$ cat src/rtl/cache_response_packetizer_if.sv
// Read-result capture and response-flit link between the cache arbiter port,
// the response packetizer and the router output port.
interface cache_response_packetizer_if #(
    parameter int DATA_WIDTH            = 32,
    parameter int NETWORK_ADDRESS_WIDTH = 4,
    parameter int FIFO_DEPTH            = 4
);
    localparam int COUNT_WIDTH = $clog2(FIFO_DEPTH) + 1;

    logic                             readReady;
    logic [NETWORK_ADDRESS_WIDTH-1:0] requesterAddressIn;
    logic [DATA_WIDTH-1:0]            cacheDataIn;
    logic [DATA_WIDTH-1:0]            flitOut;
    logic                             flitValid;
    logic                             flitReady;
    logic                             overflow;
    logic [COUNT_WIDTH-1:0]           fifoCount;

    // master is the packetizer; slave is the arbiter/router environment
    modport master (
        input  readReady, requesterAddressIn, cacheDataIn, flitReady,
        output flitOut, flitValid, overflow, fifoCount
    );

    modport slave (
        output readReady, requesterAddressIn, cacheDataIn, flitReady,
        input  flitOut, flitValid, overflow, fifoCount
    );
endinterface

$ cat src/rtl/cache_response_packetizer.sv
// Queues cache read results for one router port and emits each one as a
// two-flit response packet (header, then data) on a valid/ready link.
module cache_response_packetizer #(
    parameter int                             DATA_WIDTH            = 32,
    parameter int                             NETWORK_ADDRESS_WIDTH = 4,
    parameter logic [NETWORK_ADDRESS_WIDTH-1:0] LOCAL_ADDRESS       = '0,
    parameter int                             FIFO_DEPTH            = 4
) (
    input  logic                        clk,
    input  logic                        reset,
    cache_response_packetizer_if.master rsp_if
);
    localparam int PTR_WIDTH   = $clog2(FIFO_DEPTH);
    localparam int COUNT_WIDTH = PTR_WIDTH + 1;
    localparam int ENTRY_WIDTH = NETWORK_ADDRESS_WIDTH + DATA_WIDTH;

    typedef enum logic [1:0] {
        ST_IDLE = 2'd0,
        ST_HEAD = 2'd1,
        ST_BODY = 2'd2
    } state_t;

    logic [ENTRY_WIDTH-1:0] mem_q [FIFO_DEPTH];
    logic [PTR_WIDTH-1:0]   wr_ptr_q;
    logic [PTR_WIDTH-1:0]   rd_ptr_q;
    logic [COUNT_WIDTH-1:0] count_q;
    logic [COUNT_WIDTH-1:0] count_d;
    logic                   overflow_q;

    state_t                 state_q;
    logic [DATA_WIDTH-1:0]  hold_data_q;
    logic [DATA_WIDTH-1:0]  flit_q;
    logic                   flit_valid_q;

    logic                             fifo_nonempty;
    logic                             pop;
    logic                             push;
    logic [NETWORK_ADDRESS_WIDTH-1:0] head_dest;
    logic [DATA_WIDTH-1:0]            head_data;

    function automatic logic [DATA_WIDTH-1:0] make_header(
        input logic [NETWORK_ADDRESS_WIDTH-1:0] dest
    );
        logic [DATA_WIDTH-1:0] h;
        h = '0;
        h[DATA_WIDTH-1 -: 2]                                   = 2'b10;
        h[DATA_WIDTH-3 -: NETWORK_ADDRESS_WIDTH]               = dest;
        h[DATA_WIDTH-3-NETWORK_ADDRESS_WIDTH -: NETWORK_ADDRESS_WIDTH] = LOCAL_ADDRESS;
        return h;
    endfunction

    assign head_dest = mem_q[rd_ptr_q][ENTRY_WIDTH-1 -: NETWORK_ADDRESS_WIDTH];
    assign head_data = mem_q[rd_ptr_q][DATA_WIDTH-1:0];

    // A full FIFO still accepts a push on an edge that also pops; a push into
    // an empty FIFO is never bypassed to the FSM on the same edge.
    always_comb begin
        fifo_nonempty = (count_q != '0);
        pop           = fifo_nonempty &&
                        ((state_q == ST_IDLE) || ((state_q == ST_BODY) && rsp_if.flitReady));
        push          = rsp_if.readReady &&
                        ((count_q != COUNT_WIDTH'(FIFO_DEPTH)) || pop);
        count_d       = count_q;
        if (push && !pop) begin
            count_d = count_q + COUNT_WIDTH'(1);
        end else if (pop && !push) begin
            count_d = count_q - COUNT_WIDTH'(1);
        end
    end

    always_ff @(posedge clk) begin
        if (!reset && push) begin
            mem_q[wr_ptr_q] <= {rsp_if.requesterAddressIn, rsp_if.cacheDataIn};
        end
    end

    always_ff @(posedge clk) begin
        if (reset) begin
            wr_ptr_q   <= '0;
            rd_ptr_q   <= '0;
            count_q    <= '0;
            overflow_q <= 1'b0;
        end else begin
            if (push) begin
                wr_ptr_q <= wr_ptr_q + PTR_WIDTH'(1);
            end
            if (pop) begin
                rd_ptr_q <= rd_ptr_q + PTR_WIDTH'(1);
            end
            count_q <= count_d;
            if (rsp_if.readReady && !push) begin
                overflow_q <= 1'b1;
            end
        end
    end

    // Flit outputs are registered; the header is formed while popping so
    // the destination need not be held separately.
    always_ff @(posedge clk) begin
        if (reset) begin
            state_q      <= ST_IDLE;
            hold_data_q  <= '0;
            flit_q       <= '0;
            flit_valid_q <= 1'b0;
        end else begin
            case (state_q)
                ST_IDLE: begin
                    if (pop) begin
                        hold_data_q  <= head_data;
                        flit_q       <= make_header(head_dest);
                        flit_valid_q <= 1'b1;
                        state_q      <= ST_HEAD;
                    end
                end
                ST_HEAD: begin
                    if (rsp_if.flitReady) begin
                        flit_q  <= hold_data_q;
                        state_q <= ST_BODY;
                    end
                end
                ST_BODY: begin
                    if (rsp_if.flitReady) begin
                        if (pop) begin
                            hold_data_q <= head_data;
                            flit_q      <= make_header(head_dest);
                            state_q     <= ST_HEAD;
                        end else begin
                            flit_q       <= '0;
                            flit_valid_q <= 1'b0;
                            state_q      <= ST_IDLE;
                        end
                    end
                end
                default: begin
                    flit_q       <= '0;
                    flit_valid_q <= 1'b0;
                    state_q      <= ST_IDLE;
                end
            endcase
        end
    end

    assign rsp_if.flitOut   = flit_q;
    assign rsp_if.flitValid = flit_valid_q;
    assign rsp_if.overflow  = overflow_q;
    assign rsp_if.fifoCount = count_q;
endmodule
$ cat src/flat_wrapper.sv
// flat-port wrapper written by rule: the top's interface ports become plain ports
module cache_response_packetizer_flat 
#(
    parameter int                             DATA_WIDTH            = 32,
    parameter int                             NETWORK_ADDRESS_WIDTH = 4,
    parameter logic [NETWORK_ADDRESS_WIDTH-1:0] LOCAL_ADDRESS       = '0,
    parameter int                             FIFO_DEPTH            = 4
)
  (clk, reset, rsp_if_readReady, rsp_if_requesterAddressIn, rsp_if_cacheDataIn, rsp_if_flitReady, rsp_if_flitOut, rsp_if_flitValid, rsp_if_overflow, rsp_if_fifoCount);
  cache_response_packetizer_if #(.DATA_WIDTH(DATA_WIDTH), .NETWORK_ADDRESS_WIDTH(NETWORK_ADDRESS_WIDTH), .FIFO_DEPTH(FIFO_DEPTH)) rsp_if_i ();
  input  logic clk;
  input  logic reset;
  input wire logic [$bits(rsp_if_i.readReady)-1:0] rsp_if_readReady;
  input wire logic [$bits(rsp_if_i.requesterAddressIn)-1:0] rsp_if_requesterAddressIn;
  input wire logic [$bits(rsp_if_i.cacheDataIn)-1:0] rsp_if_cacheDataIn;
  input wire logic [$bits(rsp_if_i.flitReady)-1:0] rsp_if_flitReady;
  output wire logic [$bits(rsp_if_i.flitOut)-1:0] rsp_if_flitOut;
  output wire logic [$bits(rsp_if_i.flitValid)-1:0] rsp_if_flitValid;
  output wire logic [$bits(rsp_if_i.overflow)-1:0] rsp_if_overflow;
  output wire logic [$bits(rsp_if_i.fifoCount)-1:0] rsp_if_fifoCount;
  assign rsp_if_i.readReady = rsp_if_readReady;
  assign rsp_if_i.requesterAddressIn = rsp_if_requesterAddressIn;
  assign rsp_if_i.cacheDataIn = rsp_if_cacheDataIn;
  assign rsp_if_i.flitReady = rsp_if_flitReady;
  assign rsp_if_flitOut = rsp_if_i.flitOut;
  assign rsp_if_flitValid = rsp_if_i.flitValid;
  assign rsp_if_overflow = rsp_if_i.overflow;
  assign rsp_if_fifoCount = rsp_if_i.fifoCount;
  cache_response_packetizer #(.DATA_WIDTH(DATA_WIDTH), .NETWORK_ADDRESS_WIDTH(NETWORK_ADDRESS_WIDTH), .LOCAL_ADDRESS(LOCAL_ADDRESS), .FIFO_DEPTH(FIFO_DEPTH)) u_core (.clk(clk), .reset(reset), .rsp_if(rsp_if_i));
endmodule
$ cat config.mk
export PLATFORM = ihp-sg13g2
export DESIGN_NAME = cache_response_packetizer_flat
export DESIGN_NICKNAME = d
export VERILOG_FILES = /design/src/rtl/cache_response_packetizer_if.sv /design/src/rtl/cache_response_packetizer.sv /design/src/flat_wrapper.sv
export SDC_FILE = /design/constraint.sdc
export NUM_CORES = 1
export LEC_CHECK = 0
export BUFFER_PORTS_ARGS = -buffer_cell sg13g2_buf_1
export CAP_MARGIN = 25
export CORE_MARGIN = 20
export CORE_UTILIZATION = 55
export DETAILED_ROUTE_END_ITERATION = 10
export PLACE_DENSITY = 0.74
export SLEW_MARGIN = 20
export SYNTH_ARGS = -nofsm -noshare
export SYNTH_HDL_FRONTEND = slang
export SYNTH_SLANG_ARGS = --single-unit
$ cat constraint.sdc
create_clock -name clk -period 1.8 [get_ports clk]
set_clock_uncertainty 0.2 [all_clocks]
set_input_delay 0.36 -clock clk [delete_from_list [all_inputs] [get_ports clk]]
set_output_delay 0.36 -clock clk [all_outputs]
set_load 0.01 [all_outputs]
==> impl_results.md, run 1 <==
* Count of distinct cell types in the synthesized netlist at 35
* Hold_ws at 89.46 ps
* Net Sw Frac at 0.1654
* Largest net degree at the start of global routing at 9
* Unrepaired setup endpoints after global routing: no
* Sw Pwr at 0.002269 W
* Final Util at 0.6803
* Mean Syn Cell Area at 25.67 um^2
* Commonest non-fill, non-tap cells in the layout: 221 x sg13g2_dfrbpq_1, 221 x sg13g2_tiehi, 138 x sg13g2_mux2_1, 124 x sg13g2_buf_1, 71 x sg13g2_nand2_1
* Final count of negative-setup-slack endpoints at 0
* Final cell count without fillers at 1050
* FMAX at 620.2 MHz
* Residual overflow from global routing at 0
* Nets at 1091
* Die Span Y at 219.8 um
* Number of buffers added by the clock tree synthesis step at 33
* Horizontal die dimension at 219.8 um
* Number of hold violations in the final report at 0
* CTS Sinks at 221
* Number of max-fanout violations in the final report at 0
* Power per Cell Area at 646.1 mW/mm^2
* Internal power summed over all cells at 0.01145 W
* Layout Area Growth over Synthesis at 19.38%
* Busiest layer in global routing: Metal2
* Number of nets with antenna violations after detailed routing at 0
* Placed standard-cell area at 0.01982 mm^2
* RD Place Congestion at 0.5017
* Area inside the core boundary at 0.03121 mm^2
* First-pass GRT wire length at 43430 um
* Hold-fix buffers, CTS at 0
* VDD IR-drop max at 8.784 mV
* Clock-pin slew reported for the worst setup and hold paths after clock tree synthesis at 30 ps
* ANT cells at 0
* Clock latency on the worst-skew pair at 300 ps
* Transition time of the tightest slew-check pin at 272.8 ps
* Post-synthesis instance area at 0.01779 mm^2
* CP Launch Type: flip-flop
* Critical Path Source: u_core.state_q[1]
* Portion of total power attributed to combinational logic at 0.110
* Total setup buffers inserted after CTS at 0
* Min-delay worst type: primary input to flip-flop
* Clock tree from TritonCTS: done
* # placed instances at 1016
* Number of optimization iterations in the first detailed-route pass at 4
* CTS Root Buffer Type: sg13g2_buf_8
* Count of buffers from port buffering at 76
* R2r endpoint: u_core.mem_q[2][22]
* Data required time of the worst path at 1780 ps
* Aggregate negative setup slack at 0 ps
* Count of synthesis-stage warnings from yosys at 1
* Routing usage on Metal3 at 0.1236
* Top Ports at 77
* DR vias at 5737
* Maximum fanout along the worst path at 8
* Metal2 Usage GRT at 0.1888
* Max transition margin at 0.8912
* Cells after synthesis at 693
* Path depth of the worst reg2reg path at 7
* Number of DRC violations after detailed routing at 0
* Fraction of final layout cells sized beyond drive strength 1 at 0.07333
* Die Area at 0.04833 mm^2
* Kind of critical path: flip-flop to flip-flop
* WL/cell at 26.08 um
* Max-slew violation total from the final report at 0
* RR Startpoint: u_core.state_q[1]
* Number of antenna violations at the first check in global routing at 0
* Rows at 46
* Initial standard-cell utilization of the core at 0.5699
* Number of max-cap violations at 0
* Post-cts resize count at 0
* Ranking of synthesized cells by area: sg13g2_dfrbpq_1 61%, sg13g2_mux2_1 14%, sg13g2_mux4_1 7.7%
* Worst-case clock buffer depth at 3
* Number of DRC violations after detailed-routing iteration 0 at 172
* Design Area, Final at 0.02124 mm^2
* Fraction of power consumed by the clock network at 0.279
* Final wirelength at 27390 um
* Cell taking the most area after synthesis: sg13g2_dfrbpq_1
* Outcome: finished, final reports clean
* Period Utilization, post-route at 0.8958
* Relative contribution of sequential cells to total power at 0.611
* Tapcell Cnt at 0
* Post-layout min period at 1612 ps
* Share of the synthesized area in the top cell type at 0.6087
* Metal4 Track Usage GR at 0.0009179
* Endpoint arrival time on the critical path at 1590 ps
* HPWL after detailed placement at 21130 um
* Seq/Total Area, Yosys at 0.6087
* Flip-flop and latch count after synthesis at 221
* Gr usage total at 0.07652
* Category of the worst setup path capture point: flip-flop
* Register-to-register setup slack at 190 ps
* Post-detailed-route via-to-cell ratio at 5.464
* Capturing instance or port of the critical path: u_core.mem_q[2][22]
* Synth Flop Type: sg13g2_dfrbpq_1
* Leak Pwr at 770.6 nW
* Deepest level of the CTS H-tree at 2
* Via count of the first global-routing pass at 6445
per-layer routing:
| layer | part of all wire | up-vias | routed length [um] |
|---|---|---|---|
| Metal3 | 0.45 | 41 | 12250 |
| Metal4 | 0.0092 | 0 | 252 |
| Metal5 | 0 | - | 0 |
| Metal2 | 0.54 | 2500 | 14890 |
| Metal1 | - | 3196 | - |
through the flow:
stage               power, W  setup WS (ps)
finish               0.01372          187.5
global placement    0.009918          112.9
global route         0.01416          108.6
detailed placement  0.009963          66.73
CTS                  0.01379          191.5
floorplan           0.009548          331.5
area by class of cell:
class,count,area [um^2]
Timing Repair Buffer,157,1301
Tie cell,221,1604
Sequential cell,221,10830
Inverter,5,27.22
Fill cell,1358,9979
Multi-Input combinational cell,412,6066
Clock buffer,34,1412
synth_stat cells, types with 6 or more instances:
master / number
sg13g2_nand2_1: 71
sg13g2_buf_8: 10
sg13g2_mux2_2: 6
sg13g2_nand3_1: 6
sg13g2_buf_2: 11
sg13g2_nor3_1: 7
sg13g2_buf_4: 8
sg13g2_buf_1: 19
sg13g2_dfrbpq_1: 221
sg13g2_nor2_1: 35
sg13g2_mux4_1: 36
sg13g2_nor2b_1: 7
sg13g2_mux2_1: 138
sg13g2_buf_16: 6
sg13g2_a22oi_1: 27
sg13g2_a21oi_1: 40
worst max-delay path, cell delays in order, from the launching register on:
cell,delay (ps)
sg13g2_dfrbpq_1,220
sg13g2_nor2b_2,130
sg13g2_nor2_2,110
sg13g2_or2_1,160
sg13g2_nand4_1,190
sg13g2_buf_4,160
sg13g2_buf_2,150
sg13g2_mux2_1,160
state kept, by name, indices dropped and copies added (netlist names), named ones only:
register	count
u_core.mem_q	144
u_core.hold_data_q	32
u_core.rsp_if.flitOut	32
u_core.rsp_if.fifoCount	3
u_core.rd_ptr_q	2
u_core.state_q	2
u_core.wr_ptr_q	2
u_core.rsp_if.flitValid	1
u_core.rsp_if.overflow	1
power by group through the flow:
| stage | combinational (W) | clock [W] | sequential (W) |
|---|---|---|---|
| floorplan | 0.00125 | 0 | 0.00830 |
| global placement | 0.00148 | 0 | 0.00844 |
| detailed placement | 0.00151 | 0 | 0.00845 |
| CTS | 0.00152 | 0.00387 | 0.00840 |
| global route | 0.00166 | 0.00404 | 0.00846 |
| finish | 0.00151 | 0.00382 | 0.00838 |
worst min path at each step:
stage / end / from / slack (ps) / cells past startpoint
2_1_floorplan: u_core.hold_data_q[31] / u_core.hold_data_q[31] / 80 / 2
3_3_place_gp: u_core.rsp_if.flitOut[30] / u_core.rsp_if.flitOut[30] / 90 / 2
3_5_place_dp: u_core.hold_data_q[31] / u_core.hold_data_q[31] / 90 / 2
4_1_cts: u_core.mem_q[3][24] / rsp_if_cacheDataIn[24] / 70 / 2
5_1_grt: u_core.mem_q[2][8] / rsp_if_cacheDataIn[8] / 80 / 2
6_report: u_core.mem_q[3][24] / rsp_if_cacheDataIn[24] / 90 / 2
logic make-up after synthesis:
| group | Yosys count | synth area share |
|---|---|---|
| AND/OR/NAND/NOR | 150 | 0.06855 |
| other | 1 | 0.0004080 |
| buffers and inverters | 59 | 0.04998 |
| flip-flops | 221 | 0.6087 |
| XOR/XNOR | 5 | 0.004080 |
| multiplexers | 180 | 0.2246 |
| AO/OA/AOI/OAI | 77 | 0.04370 |
(Power assumes the default switching activity.)
==> inputs of run 2 (changes only) <==
--- a/config.mk
+++ b/config.mk
@@ -7,10 +7,12 @@
 export LEC_CHECK = 0
 export BUFFER_PORTS_ARGS = -buffer_cell sg13g2_buf_1
 export CAP_MARGIN = 25
+export CELL_PAD_IN_SITES_DETAIL_PLACEMENT = 0
+export CELL_PAD_IN_SITES_GLOBAL_PLACEMENT = 1
 export CORE_MARGIN = 20
-export CORE_UTILIZATION = 55
+export CORE_UTILIZATION = 50
 export DETAILED_ROUTE_END_ITERATION = 10
-export PLACE_DENSITY = 0.74
+export PLACE_DENSITY = 0.77
 export SLEW_MARGIN = 20
 export SYNTH_ARGS = -nofsm -noshare
 export SYNTH_HDL_FRONTEND = slang
==> constraint.sdc (replaced) <==
create_clock -name clk -period 1.8 [get_ports clk]
set_clock_uncertainty 0.2 [all_clocks]
set_input_delay 0.18 -clock clk [delete_from_list [all_inputs] [get_ports clk]]
set_output_delay 0.18 -clock clk [all_outputs]
set_load 0.01 [all_outputs]
==> impl_results.md, run 2 (synthesis results as in run 1) <==
* # placed instances at 1019 (+0.30%)
* Uppermost layer routed: Metal4
* Number of buffers added by the clock tree synthesis step at 33 (unchanged)
* Commonest non-fill, non-tap cells in the layout: 221 x sg13g2_dfrbpq_1, 221 x sg13g2_tiehi, 138 x sg13g2_mux2_1, 138 x sg13g2_buf_1, 71 x sg13g2_nand2_1
* Via count of the first global-routing pass at 6724 (+4.3%)
* RD Place Congestion at 0.4943 (-1.5%)
* Horizontal die dimension at 228.6 um (+4.0%)
* Register ranked first by flip-flop count: u_core.mem_q
* Sw Pwr at 0.002298 W (+1.3%)
* Fraction of final layout cells sized beyond drive strength 1 at 0.06055 (-0.01278)
* HPWL after detailed placement at 21670 um (+2.5%)
* Final count of negative-setup-slack endpoints at 0 (unchanged)
* CTS Sinks at 221 (unchanged)
* First-pass GRT wire length at 44540 um (+2.6%)
* Net Sw Frac at 0.1667 (+0.001309)
* Area inside the core boundary at 0.03485 mm^2 (+12%)
* VDD IR-drop max at 8.801 mV (+0.19%)
* Worst Path Buf+Inv at 2 (unchanged)
* DR vias at 5913 (+3.1%)
* Total setup buffers inserted after CTS at 0 (unchanged)
* ANT cells at 0 (unchanged)
* Number of max-cap violations at 0 (unchanged)
* Leak Pwr at 964.4 nW (+25%)
* Routed wire length on Metal4 at 109 um (-57%)
* Top Ports at 77 (unchanged)
* Transition time of the tightest slew-check pin at 344.5 ps (+71.77 ps)
* Data required time of the worst path at 1780 ps (about the same)
* Residual overflow from global routing at 0 (unchanged)
* Tapcell Cnt at 0 (unchanged)
* Final wirelength at 28160 um (+2.8%)
* Maximum fanout along the worst path at 7 (-1)
* Worst path cell trace: nor2b_2, nor2_2, o21ai_1, or4_1, buf_2, buf_2, mux2_1
* Internal power summed over all cells at 0.01149 W (+0.35%)
* Number of DRC violations after detailed-routing iteration 0 at 165 (-4.1%)
* Placed standard-cell area at 0.01977 mm^2 (-0.26%)
* Post-layout min period at 1638 ps (+25.56 ps)
* Outcome: finished, final reports clean
* Aggregate negative setup slack at 0 ps (unchanged)
* Design Area, Final at 0.02179 mm^2 (+2.6%)
* Nets at 1131 (+3.7%)
* Min-delay worst type: primary input to flip-flop
* Number of stages on the worst setup path at 7 (unchanged)
* Kind of critical path: flip-flop to flip-flop
* Max transition margin at 0.8626 (-0.02863)
* Fraction of power consumed by the clock network at 0.279 (about the same)
* Power per Cell Area at 632.9 mW/mm^2 (-2.0%)
* Die Area at 0.05227 mm^2 (+8.1%)
* Initial standard-cell utilization of the core at 0.5104 (-0.05946)
* CP max-delay cell: sg13g2_dfrbpq_1
* Deepest level of the CTS H-tree at 2 (unchanged)
* Number of DRC violations after detailed routing at 0 (unchanged)
* Number of max-fanout violations in the final report at 0 (unchanged)
* Category of cells accounting for the largest share of critical-path delay: simple AND/OR/NAND/NOR gates
* Number of hold violations in the final report at 0 (unchanged)
* Endpoint arrival time on the critical path at 1610 ps (+20 ps)
* Layout Area Growth over Synthesis at 22.49%
* Number of flip-flops under the largest register name at 144 (unchanged)
* Count of buffers from port buffering at 76 (unchanged)
* Final cell count without fillers at 1090 (+3.8%)
* Largest net degree at the start of global routing at 9 (unchanged)
* FMAX at 610.5 MHz (-1.6%)
* Path depth of the worst reg2reg path at 7 (unchanged)
* Post-detailed-route via-to-cell ratio at 5.425 (-0.71%)
* Portion of total power attributed to combinational logic at 0.113 (+0.003)
* Metal2 routed wirelength after detailed routing at 14490 um (-2.7%)
* Dominant cell type by count on the critical path: sg13g2_buf_2
* Unrepaired setup endpoints after global routing: no
* CP Launch Type: flip-flop
* Gr usage total at 0.07208 (-0.004445)
* Number of antenna violations at the first check in global routing at 0 (unchanged)
* Clock tree from TritonCTS: done
* Metal3 Routed Length at 13570 um (+11%)
* WL/cell at 25.84 um (-0.94%)
* Die Span Y at 228.6 um (+4.0%)
* Number of nets with antenna violations after detailed routing at 0 (unchanged)
* Clock latency on the worst-skew pair at 300 ps (about the same)
* Number of optimization iterations in the first detailed-route pass at 4 (unchanged)
* CTS Root Buffer Type: sg13g2_buf_8
* Hold Crit Depth at 4 (+2)
* Period Utilization, post-route at 0.9100 (+0.01420)
* Clock-pin slew reported for the worst setup and hold paths after clock tree synthesis at 30 ps (about the same)
* Worst-case clock buffer depth at 3 (unchanged)
* Max-slew violation total from the final report at 0 (unchanged)
* Category of the worst setup path capture point: flip-flop
* Maximum cell stage delay along the critical path at 230 ps (about the same)
* Relative contribution of sequential cells to total power at 0.608 (-0.003)
* Rows at 49 (+6.5%)
## run 2: worst paths after layout
check / start / slack [ps] / endpoint
min: rsp_if_flitReady / 3 / u_core.rsp_if.flitValid
max reg2reg: u_core.state_q[1] / 160 / u_core.mem_q[1][9]
max: u_core.state_q[1] / 160 / u_core.mem_q[1][9]
min reg2reg: u_core.hold_data_q[5] / 90 / u_core.hold_data_q[5]
## run 2: timing repair
action	CTS	global route
hold endpoints to repair	145	0
hold buffers	37	0
resized for setup	0	0
## run 2: area by class of cell
type	instances	area [um^2]
clock buffer	34	1412
timing repair buffer	197	1854
tie	221	1604
multi-input combinational	412	6066
sequential	221	10830
inverter	5	27.22
fill	1659	13060
## run 2: metal layers
metal   vias up  track usage
Metal1     3275            -
Metal2     2601       0.1666
Metal3       37       0.1257
Metal4        0            0
Metal5        -            0
## run 2: power groups by stage
stage | clock [W] | sequential [W] | combinational, W
2_1_floorplan | 0 | 0.00830 | 0.00125
3_3_place_gp | 0 | 0.00844 | 0.00149
3_5_place_dp | 0 | 0.00845 | 0.00151
4_1_cts | 0.00388 | 0.00839 | 0.00157
5_1_grt | 0.00404 | 0.00847 | 0.00171
6_report | 0.00385 | 0.00838 | 0.00156
## run 2: per-stage QoR
step           hold WS, ps  worst slack [ps]  utilization  total power (W)
2_1_floorplan        77.84             423.0            -         0.009548
3_3_place_gp         88.12             155.2       0.5674         0.009936
3_5_place_dp         92.64             147.0       0.5674         0.009959
4_1_cts              2.239             134.3       0.6252          0.01385
5_1_grt              18.09             37.79       0.6252          0.01422
6_report             3.088             162.0       0.6252          0.01379
## run 2: tightest hold or removal path: cells and delay by family
kind,cells,cell delay [ps]
simple gates,2,120
buf+inv,1,110
compound gates,1,50
